File: config.mk
export PLATFORM = ihp-sg13g2
export DESIGN_NAME = serial_subtractor
export DESIGN_NICKNAME = d
export VERILOG_FILES = /design/src/rtl/serial_arith_pkg.sv /design/src/rtl/full_subtractor.sv /design/src/rtl/serial_subtractor.sv
export SDC_FILE = /design/constraint.sdc
export NUM_CORES = 1
export LEC_CHECK = 0
export ABC_CLOCK_PERIOD_IN_PS = 1000
export BUFFER_PORTS_ARGS = -buffer_cell sg13g2_buf_2
export CAP_MARGIN = 10
export CORE_MARGIN = 30
export CORE_UTILIZATION = 55
export CTS_BUF_LIST = sg13g2_buf_8
export DETAILED_ROUTE_END_ITERATION = 7
export HOLD_SLACK_MARGIN = 0.08
export PLACE_DENSITY = 0.86
export SYNTH_ARGS = -nofsm -noshare
export SYNTH_HDL_FRONTEND = slang
export SYNTH_HIERARCHICAL = 1
export SYNTH_SLANG_ARGS = --single-unit
File: constraint.sdc
create_clock -name clk -period 1 [get_ports clk]
set_input_delay 0.1 -clock clk [delete_from_list [all_inputs] [get_ports clk]]
set_output_delay 0.1 -clock clk [all_outputs]
set_load 0.03 [all_outputs]
File: src/rtl/serial_arith_pkg.sv
// -----------------------------------------------------------------------------
// serial_arith_pkg
// Shared definitions for the bit-serial arithmetic blocks: the controller
// state type and the default operand width.
// -----------------------------------------------------------------------------
package serial_arith_pkg;

    localparam int DEFAULT_WIDTH = 8;

    // Explicit encodings keep the state register readable in waveforms and
    // stable across tool versions.
    typedef enum logic [1:0] {
        IDLE = 2'd0,
        RUN  = 2'd1,
        DONE = 2'd2
    } state_t;

endpackage : serial_arith_pkg

File: src/rtl/full_subtractor.sv
// -----------------------------------------------------------------------------
// full_subtractor
// One-bit combinational subtractor computing a - b - bin.
// Ports:
//   a    : minuend bit
//   b    : subtrahend bit
//   bin  : borrow in from the less significant bit
//   diff : difference bit
//   bout : borrow out to the more significant bit
// -----------------------------------------------------------------------------
module full_subtractor (
    input  logic a,
    input  logic b,
    input  logic bin,
    output logic diff,
    output logic bout
);

    assign diff = a ^ b ^ bin;
    // Borrow when b exceeds a outright, or when they are equal and a borrow
    // is already pending.
    assign bout = (~a & b) | (~(a ^ b) & bin);

endmodule : full_subtractor

File: src/rtl/serial_subtractor.sv
// -----------------------------------------------------------------------------
// serial_subtractor
// Bit-serial unsigned subtractor: accepts a/b with a valid/ready handshake,
// processes one bit per cycle LSB first, and presents (a - b) mod 2^WIDTH
// plus the final borrow with a second valid/ready handshake.
// Ports:
//   clk       : clock, rising edge
//   rst       : synchronous active-high reset
//   in_valid  : a/b valid
//   in_ready  : operands accepted this cycle (high in IDLE)
//   a, b      : minuend / subtrahend, unsigned, WIDTH bits
//   out_valid : diff/bout hold a completed result (high in DONE)
//   out_ready : consumer accepts the result
//   diff      : difference, WIDTH bits
//   bout      : final borrow, 1 iff a < b
// -----------------------------------------------------------------------------
module serial_subtractor
    import serial_arith_pkg::*;
#(
    parameter int WIDTH = DEFAULT_WIDTH
) (
    input  logic             clk,
    input  logic             rst,
    input  logic             in_valid,
    output logic             in_ready,
    input  logic [WIDTH-1:0] a,
    input  logic [WIDTH-1:0] b,
    output logic             out_valid,
    input  logic             out_ready,
    output logic [WIDTH-1:0] diff,
    output logic             bout
);

    localparam int               CNT_W = $clog2(WIDTH);
    localparam logic [CNT_W-1:0] LAST  = CNT_W'(WIDTH - 1);

    state_t             state;
    state_t             state_next;
    logic [WIDTH-1:0]   a_sr;
    logic [WIDTH-1:0]   b_sr;
    logic               br;
    logic [CNT_W-1:0]   cnt;
    logic               d_bit;
    logic               br_bit;

    assign in_ready  = (state == IDLE);
    assign out_valid = (state == DONE);

    full_subtractor u_fs (
        .a    (a_sr[0]),
        .b    (b_sr[0]),
        .bin  (br),
        .diff (d_bit),
        .bout (br_bit)
    );

    // NOTE: next-state defaults to the current state before the case so no
    // path leaves state_next unassigned, which would infer a latch.
    always_comb begin
        state_next = state;
        case (state)
            IDLE:    if (in_valid)            state_next = RUN;
            RUN:     if (cnt == LAST)         state_next = DONE;
            DONE:    if (out_ready)           state_next = IDLE;
            default:                          state_next = IDLE;
        endcase
    end

    // NOTE: all sequential state uses non-blocking assignments so every
    // register samples the pre-edge values regardless of statement order.
    always_ff @(posedge clk) begin
        if (rst) begin
            state <= IDLE;
            diff  <= '0;
            bout  <= 1'b0;
            br    <= 1'b0;
            cnt   <= '0;
        end else begin
            state <= state_next;
            case (state)
                IDLE: begin
                    if (in_valid) begin
                        br  <= 1'b0;
                        cnt <= '0;
                    end
                end
                RUN: begin
                    // Result fills from the top; after WIDTH shifts bit 0
                    // holds the first (LSB) difference bit.
                    diff <= {d_bit, diff[WIDTH-1:1]};
                    br   <= br_bit;
                    cnt  <= cnt + 1'b1;
                    if (cnt == LAST) begin
                        bout <= br_bit;
                    end
                end
                default: ;
            endcase
        end
    end

    // NOTE: the operand shift registers are left out of reset on purpose:
    // they are always reloaded before use, so reset would only add fan-out.
    always_ff @(posedge clk) begin
        if (state == IDLE && in_valid) begin
            a_sr <= a;
            b_sr <= b;
        end else if (state == RUN) begin
            a_sr <= a_sr >> 1;
            b_sr <= b_sr >> 1;
        end
    end

endmodule : serial_subtractor

==> impl_metrics.py, run 1 <==
metrics = {
    "worst_setup_path": {
        "critical_path_class": "flop to output pin",
        "crit_arrival_ns": 0.83,
        "r2r_cells": 4,
        "path_cells": "buf_2 -> buf_1 -> nor2_1 -> buf_2",
        "rr_startpoint": "state[0]$_SDFFE_PP0P_",
        "crit_fanout": 8,
        "reg2reg_slack_ns": 0.14,
        "crit_top_cell": "buf_2",
        "slowest_stage": "dfrbpq_2",
        "max_stage_delay_ns": 0.23,
        "crit_family": "buffers and inverters",
        "end_kind": "output pin",
        "critPathLaunchType": "flop",
        "reg2reg_to": "diff[4]$_SDFFE_PP0P_",
        "cp.required_ns": 0.90,
        "worst-path-buf-inv": 3,
    },
    "finish": {
        "drive_gt1_share_pct": 19.8,
        "fill_cells": 218,
        "syn_to_final_growth_pct": 26.9,
        "final_design_area_no_fill_um2": 3550,
        "final_common_cell": "o21ai_1",
        "fin_nets": 264,
        "n_antenna_cell": 0,
        "fin_cells": 243,
        "layout_common_cells": "36 x o21ai_1, 33 x buf_2, 31 x tiehi",
    },
    "min_path": {
        "holdPathStages": 3,
        "min-delay-start": "out_ready",
        "hp-class": "input pin to flop",
        "whs_endpoint": "state[1]$_SDFFE_PP0P_",
    },
    "clock_network": {
        "clock-root-buffer": "buf_8",
        "cts_tree": "done",
        "clock_path_buffers": 2,
        "insertion_delay_ns": 0.16,
        "clkTransAtPathRegs_ns": 0.02,
        "cts_buffers": 9,
        "numClockSinks": 31,
        "h-tree-depth": 3,
    },
    "synthesis": {
        "ys_seq_area_share_pct": 54.4,
        "netlist_instances": 167,
        "yosysWarnings": 4,
        "synth-seq-cells": 31,
        "yosysUniqueCellTypes": 20,
        "synth_area_um2": 2790,
        "synthFlopType": "dfrbpq_1",
        "synth_area_per_cell_um2": 16.7,
    },
    "drt": {
        "dr.pass1.iters": 4,
        "drtIter0Drc": 50,
        "wl_metal2_mm": 2.90,
        "antenna_left": 0,
        "vias_per_cell": 5.71,
        "vias": 1387,
        "wl_per_cell_um": 22.3,
        "metal3_length_mm": 2.29,
        "dr_wl_metal4_um": 223,
        "drc": 0,
        "wl_mm": 5.42,
    },
    "sta": {
        "finClkSkew_ns": 0.00162,
        "report.final.slew_viol_count": 0,
        "fin_crit_ns": 0.927,
        "worst_slack_ns": 0.0728,
        "tns_ns": 0,
        "drv_fanout": 0,
        "fmax_mhz": 1080,
        "tightest_slew_ns": 0.205,
        "slew-limit-headroom_pct": 91.8,
        "finalSetupViolCount": 0,
        "rsz0062_at_grt": "false",
        "finalCritPeriodShare_pct": 92.7,
        "hold_viol": 0,
    },
    "grt": {
        "grt-ovfl-total": 0,
        "antenna_found_initial": 0,
        "grt_pass1_wl_mm": 8.47,
        "grt_use_total_pct": 4.40,
        "grt_pass1_vias": 1345,
        "grt_max_degree": 9,
    },
    "power_and_ir_drop": {
        "ir_drop_uv": 8240,
        "total_power_uw": 3070,
        "power.leakage_uw": 0.101,
        "powerDensity_nw_per_um2": 865,
    },
    "run": {
        "maxCapViolCount": 0,
    },
    "floorplan": {
        "core_um2": 4800,
        "rows": 18,
        "die_y_um": 131,
        "initial_core_util_pct": 58.2,
        "boundaryPins": 31,
        "dieArea_um2": 17200,
        "die_x_um": 131,
        "nWellTaps": 0,
    },
    "placed_design": {
        "place.gp.congestion": 0.512,
        "place_area_um2": 3300,
        "io_buffers": 30,
        "dp_hpwl_mm": 4.34,
        "dp.cells": 232,
        "pre_cts_ws_ns": 0.0648,
    },
    "run_status": {
        "outcome": "finished clean",
    },
}
timing repair:
action	in CTS	in global routing
endpoints found under the hold margin	1	0
resized for setup	2	3
setup endpoints to repair	1	1
setup buffers	0	0
hold buffers	1	0
area by class of cell:
type	instances	area, µm²	area share (%)
inverters	2	10.9	0.307
clock buffers	9	212	5.99
repair buffers	49	448	12.6
tie cells	31	225	6.35
flip-flops and latches	31	1520	42.9
multi-input cells	120	1120	31.6
clock inverters	1	5.44	0.154
sequential cells by signal, summed over array words and instances (netlist names):
register and count:
a_sr 8, b_sr 8, diff 8, cnt 3, state 2, bout 1
br 1
worst min-delay path, cell delays in order:
cell,delay (ns)
buf_2,0.05
nand2b_1,0.07
a21oi_1,0.06
how the worst max path moves through the flow:
stage          cells past startpoint             startpoint  slack (ns)               endpoint
2_1_floorplan                      5  state[0]$_SDFFE_PP0P_        0.11  state[1]$_SDFFE_PP0P_
3_3_place_gp                       4  state[0]$_SDFFE_PP0P_        0.13      a_sr[2]$_DFFE_PP_
3_5_place_dp                       4  state[0]$_SDFFE_PP0P_        0.06      a_sr[4]$_DFFE_PP_
4_1_cts                            4  state[0]$_SDFFE_PP0P_       0.009               in_ready
5_1_grt                            4  state[0]$_SDFFE_PP0P_        0.02               in_ready
6_report                           4  state[0]$_SDFFE_PP0P_        0.07               in_ready
power by group:
part / total (µW) / internal (µW) / switching [µW]
Sequential: 1850 / 1800 / 45.6
Combinational: 229 / 103 / 126
Clock: 991 / 661 / 330
Total: 3070 / 2570 / 501
through the flow:
step | hold WS [ns] | utilization [%]
CTS | 0.147 | 73.7
global placement | 0.243 | 68.7
detailed placement | 0.250 | 68.7
global route | 0.156 | 73.8
floorplan | 0.239 | -
finish | 0.151 | 73.8
synthesized netlist by cell type, drive strengths merged, types with 2 or more instances:
cell | count | area, µm²
nand2b | 5 | 50.8
nor2 | 3 | 25.4
nor2b | 19 | 172
a22oi | 17 | 184
a21oi | 12 | 109
dfrbpq | 31 | 1520
nand2 | 21 | 152
xnor2 | 2 | 29.0
mux2 | 2 | 36.3
buf | 13 | 136
o21ai | 36 | 327
inv | 2 | 10.9
layer usage:
layer	up-vias	track usage (%)	share of wire (%)
Metal5	-	0	0
Metal4	0	0	4.1
Metal3	52	6.74	42
Metal2	604	11.4	54
Metal1	731	-	-
kinds of logic (layout without fill, tap and decap cells):
family	count (synthesis)	in the layout	synth area share [%]
AO/OA/AOI/OAI	65	65	22.2
XOR/XNOR	2	2	1.04
buffers and inverters	15	61	5.26
flip-flops	31	31	54.4
multiplexers	2	2	1.30
other	1	31	0.260
AND/OR/NAND/NOR	51	51	15.6
Power figures use the tool's default switching activity.
==> run 2, diff against run 1 <==
--- a/config.mk
+++ b/config.mk
@@ -5,15 +5,15 @@
 export SDC_FILE = /design/constraint.sdc
 export NUM_CORES = 1
 export LEC_CHECK = 0
-export ABC_CLOCK_PERIOD_IN_PS = 1000
+export ABC_CLOCK_PERIOD_IN_PS = 1200
 export BUFFER_PORTS_ARGS = -buffer_cell sg13g2_buf_2
 export CAP_MARGIN = 10
 export CORE_MARGIN = 30
-export CORE_UTILIZATION = 55
+export CORE_UTILIZATION = 40
 export CTS_BUF_LIST = sg13g2_buf_8
 export DETAILED_ROUTE_END_ITERATION = 7
 export HOLD_SLACK_MARGIN = 0.08
-export PLACE_DENSITY = 0.86
+export PLACE_DENSITY = 0.66
 export SYNTH_ARGS = -nofsm -noshare
 export SYNTH_HDL_FRONTEND = slang
 export SYNTH_HIERARCHICAL = 1
==> constraint.sdc (replaced) <==
create_clock -name clk -period 1.2 [get_ports clk]
set_input_delay 0.12 -clock clk [delete_from_list [all_inputs] [get_ports clk]]
set_output_delay 0.12 -clock clk [all_outputs]
set_load 0.03 [all_outputs]
==> run 2 against run 1 <==
  * Sequential power down 17%
  * First-iteration DRC count grew 54%
  * Critical path depth did not move
  * Final area decreased by 1.6%
  * Hold slack got worse by 0.048 ns
  * Highest routed layer unchanged
  * Critical path type unchanged
  * Power decreased by 17%
  * Routed wire length fell by 9.0%
==> impl_metrics.py, run 2 (synthesis results as in run 1) <==
metrics = {
    "run_status": {
        "outcome": "finished clean",
    },
    "placed_design": {
        "place.gp.congestion": 0.520,
        "io_buffers": 30,
        "dp_hpwl_mm": 3.88,
        "place_area_um2": 3270,
    },
    "finish": {
        "fill_cells": 427,
        "fin_nets": 262,
        "final_common_cell": "o21ai_1",
        "syn_to_final_growth_pct": 24.9,
        "n_antenna_cell": 0,
        "final_design_area_no_fill_um2": 3490,
        "multi_input_area_um2": 1120,
        "largestRegisters": "a_sr (8), b_sr (8), diff (8)",
        "layout_common_cells": "36 x o21ai_1, 31 x dfrbpq_1, 31 x tiehi",
        "seq_area_um2": 1520,
        "drive_gt1_share_pct": 17.0,
    },
    "grt": {
        "antenna_found_initial": 0,
        "grt_use_total_pct": 3.58,
        "grt_pass1_vias": 1331,
        "grt_pass1_wl_mm": 7.77,
        "grt-ovfl-total": 0,
        "grt_max_degree": 9,
    },
    "clock_network": {
        "cts_tree": "done",
        "cts_buffers": 9,
        "insertion_delay_ns": 0.17,
        "clock-root-buffer": "buf_8",
        "holdBufCountCts": 0,
        "h-tree-depth": 3,
        "postCtsSetupBuffers": 0,
        "clkTransAtPathRegs_ns": 0.02,
        "cts_resized": 0,
        "clock_path_buffers": 2,
        "numClockSinks": 31,
    },
    "worst_setup_path": {
        "critical_path_class": "flop to output pin",
        "crit_fanout": 8,
        "cp.required_ns": 1.08,
        "crit_family": "buffers and inverters",
        "slowest_stage": "dfrbpq_1",
        "crit_arrival_ns": 0.95,
        "worst-path-buf-inv": 3,
        "max_stage_delay_ns": 0.22,
        "end_kind": "output pin",
        "crit_top_cell": "buf_1",
        "path_cells": "buf_1 -> buf_1 -> nor2_1 -> buf_2",
        "critPathLaunchType": "flop",
    },
    "drt": {
        "wl_metal2_mm": 2.39,
        "wl_per_cell_um": 20.5,
        "dr.pass1.iters": 4,
        "wl_mm": 4.93,
        "vias": 1290,
        "dr_wl_metal4_um": 136,
        "antenna_left": 0,
        "drc": 0,
        "vias_per_cell": 5.35,
        "metal3_length_mm": 2.41,
        "drtIter0Drc": 77,
    },
    "power_and_ir_drop": {
        "power.leakage_uw": 0.226,
        "ir_drop_uv": 3430,
        "powerDensity_nw_per_um2": 729,
    },
    "floorplan": {
        "die_x_um": 144,
        "boundaryPins": 31,
        "rows": 22,
        "die_y_um": 144,
        "initial_core_util_pct": 40.5,
        "core_um2": 6910,
        "nWellTaps": 0,
        "dieArea_um2": 20600,
    },
    "sta": {
        "report.final.slew_viol_count": 0,
        "rsz0062_at_grt": "false",
        "hold_viol": 0,
        "finalCritPeriodShare_pct": 89.2,
        "drv_fanout": 0,
        "slew-limit-headroom_pct": 93.1,
        "fin_crit_ns": 1.07,
        "finClkSkew_ns": 0.00188,
        "fmax_mhz": 934,
        "tightest_slew_ns": 0.174,
        "tns_ns": 0,
        "finalSetupViolCount": 0,
        "whs_ns": 0.103,
    },
    "run": {
        "maxCapViolCount": 0,
    },
    "min_path": {
        "hp-class": "input pin to flop",
    },
}
## run 2: changes by cell type in the layout (fill, tap and decap cells not counted), sizes merged
cell         before  now
buf              57   56
dlygate4sd3       1    0
## run 2: path summary, 6_finish.rpt
kind	cells past startpoint	to	start	slack, ns
max reg2reg	5	cnt[1]$_SDFFE_PP0P_	state[0]$_SDFFE_PP0P_	0.22
min	2	state[1]$_SDFFE_PP0P_	rst	0.10
max	4	in_ready	state[1]$_SDFFE_PP0P_	0.13
min reg2reg	2	a_sr[3]$_DFFE_PP_	a_sr[3]$_DFFE_PP_	0.29
## run 2: per-layer routing
layer | GRT usage [%] | part of all wire (%) | vias up
Metal1 | - | - | 726
Metal5 | 0 | 0 | -
Metal4 | 0 | 2.8 | 0
Metal3 | 6.53 | 49 | 30
Metal2 | 7.92 | 48 | 534
## run 2: where the power goes
group | total (µW) | switching, µW | internal, µW
Sequential | 1540 | 35.1 | 1500
Clock | 832 | 282 | 551
Combinational | 176 | 97.1 | 79.1
Total | 2540 | 414 | 2130
## run 2: final cells by class
class | count | share of cell area (%)
sequential | 31 | 43.5
multi-input combinational | 120 | 32.1
timing repair buffer | 47 | 11.3
tie | 31 | 6.45
clock buffer | 9 | 6.08
inverter | 2 | 0.312
clock inverter | 1 | 0.156
## run 2: per-stage QoR
stage                     power (µW)  util, %  cells  setup WS, ns
final                           2540     50.5    241         0.129
after global routing            2640     50.5    241        0.0334
after CTS                       2570     50.5    241         0.104
after detailed placement        1720     47.4    231         0.251
after global placement          1720     47.4    231         0.245
after floorplan                 1670        -    197         0.310
==> run 3, diff against run 2 <==
--- a/config.mk
+++ b/config.mk
@@ -8,12 +8,14 @@
 export ABC_CLOCK_PERIOD_IN_PS = 1200
 export BUFFER_PORTS_ARGS = -buffer_cell sg13g2_buf_2
 export CAP_MARGIN = 10
+export CELL_PAD_IN_SITES_DETAIL_PLACEMENT = 2
+export CELL_PAD_IN_SITES_GLOBAL_PLACEMENT = 2
 export CORE_MARGIN = 30
 export CORE_UTILIZATION = 40
 export CTS_BUF_LIST = sg13g2_buf_8
 export DETAILED_ROUTE_END_ITERATION = 7
 export HOLD_SLACK_MARGIN = 0.08
-export PLACE_DENSITY = 0.66
+export PLACE_DENSITY = 0.93
 export SYNTH_ARGS = -nofsm -noshare
 export SYNTH_HDL_FRONTEND = slang
 export SYNTH_HIERARCHICAL = 1
==> run 3 against run 2 <==
  * Clock power increased by 1%
  * Register-to-register slack got worse by 0.04 ns
  * Sequential share of layout area decreased by 0.27 points
  * Routed wire length increased by 30%
  * Non-clock buffer count increased by 3
  * Critical endpoint unchanged
==> impl_metrics.py, run 3 (synthesis results as in run 1) <==
metrics = {
    "run_status": {
        "outcome": "finished clean",
    },
    "finish": {
        "syn_to_final_growth_pct": 25.6,
        "final_common_cell": "o21ai_1",
        "fill_cells": 467,
        "largestRegisters": "a_sr (8), b_sr (8), diff (8)",
        "n_antenna_cell": 0,
        "finalCoreUtilization_pct": 50.8,
        "layout_common_cells": "36 x o21ai_1, 31 x dfrbpq_1, 31 x tiehi",
        "drive_gt1_share_pct": 16.8,
        "fin_nets": 265,
        "fin_cells": 244,
    },
    "worst_setup_path": {
        "worst-path-buf-inv": 3,
        "crit_family": "buffers and inverters",
        "slowest_stage": "dfrbpq_1",
        "max_stage_delay_ns": 0.26,
        "critPathLaunchType": "flop",
        "cp.required_ns": 1.08,
        "crit_arrival_ns": 0.99,
        "end_kind": "output pin",
        "crit_top_cell": "buf_1",
        "crit_fanout": 8,
        "critical_path_class": "flop to output pin",
        "path_cells": "buf_1 -> buf_1 -> nor2_1 -> buf_2",
    },
    "placed_design": {
        "dp.cells": 234,
        "place.gp.congestion": 0.502,
        "dp_hpwl_mm": 4.90,
        "io_buffers": 30,
    },
    "grt": {
        "antenna_found_initial": 0,
        "grt_pass1_wl_mm": 9.89,
        "grt_use_total_pct": 4.46,
        "grt_max_degree": 9,
        "grt-ovfl-total": 0,
        "grt_pass1_vias": 1535,
    },
    "sta": {
        "finalSetupViolCount": 0,
        "fin_crit_ns": 1.11,
        "drv_fanout": 0,
        "finClkSkew_ns": 0.00348,
        "tightest_slew_ns": 0.179,
        "report.final.slew_viol_count": 0,
        "rsz0062_at_grt": "false",
        "tns_ns": 0,
        "slew-limit-headroom_pct": 92.9,
        "fmax_mhz": 898,
        "hold_viol": 0,
        "finalCritPeriodShare_pct": 92.8,
        "whs_ns": 0.0989,
    },
    "clock_network": {
        "numClockSinks": 31,
        "clkTransAtPathRegs_ns": 0.02,
        "insertion_delay_ns": 0.17,
        "clock_path_buffers": 2,
        "cts_tree": "done",
        "cts_resized": 0,
        "cts_buffers": 9,
        "h-tree-depth": 3,
        "clock-root-buffer": "buf_8",
        "holdBufCountCts": 0,
        "postCtsSetupBuffers": 0,
    },
    "drt": {
        "wl_mm": 6.40,
        "wl_per_cell_um": 26.2,
        "vias_per_cell": 5.52,
        "vias": 1348,
        "metal3_length_mm": 2.55,
        "drc": 0,
        "wl_metal2_mm": 3.81,
        "antenna_left": 0,
        "dr.pass1.iters": 4,
        "dr_wl_metal4_um": 36,
        "drtIter0Drc": 86,
    },
    "floorplan": {
        "nWellTaps": 0,
        "boundaryPins": 31,
        "core_um2": 6910,
        "dieArea_um2": 20600,
        "die_y_um": 144,
        "die_x_um": 144,
        "rows": 22,
        "initial_core_util_pct": 40.5,
    },
    "power_and_ir_drop": {
        "ir_drop_uv": 5160,
        "total_power_uw": 2580,
        "power.leakage_uw": 0.221,
        "powerDensity_nw_per_um2": 734,
    },
    "run": {
        "maxCapViolCount": 0,
    },
    "min_path": {
        "hp-class": "input pin to flop",
    },
}
## run 3: cell types whose count changed in the layout (fill, tap and decap cells not counted)
cell,change
buf_1,+3
## run 3: area by class of cell
cell class	count	area (µm²)	area share, %
Sequential cell	31	1520	43.3
Multi-Input combinational cell	120	1120	31.9
Timing Repair Buffer	50	417	11.9
Tie cell	31	225	6.41
Clock buffer	9	212	6.05
Inverter	2	10.9	0.310
Clock inverter	1	5.44	0.155
## run 3: power breakdown
part	internal, µW	switching, µW
Sequential	1500	42.5
Combinational	80.4	112
Clock	551	291
## run 3: worst paths after layout
path | from | endpoint | slack, ns | depth (start not counted)
min reg2reg | b_sr[5]$_DFFE_PP_ | b_sr[5]$_DFFE_PP_ | 0.29 | 2
max | state[0]$_SDFFE_PP0P_ | in_ready | 0.09 | 4
min | rst | state[1]$_SDFFE_PP0P_ | 0.1 | 2
max reg2reg | state[0]$_SDFFE_PP0P_ | b_sr[4]$_DFFE_PP_ | 0.18 | 4
## run 3: per-layer routing
metal   vias to the layer above  track usage (%)  share of wire [%]
Metal4                        0                0               0.56
Metal1                      731                -                  -
Metal3                        4             6.53                 40
Metal5                        -                0                  0
Metal2                      613             11.9                 60
## run 3: stage by stage
stage                     instance area, µm²  worst slack, ns
after floorplan                         3010            0.310
after global placement                  3290            0.280
after detailed placement                3290            0.222
after CTS                               3510           0.0691
after global routing                    3510           0.0150
final                                   3510           0.0870
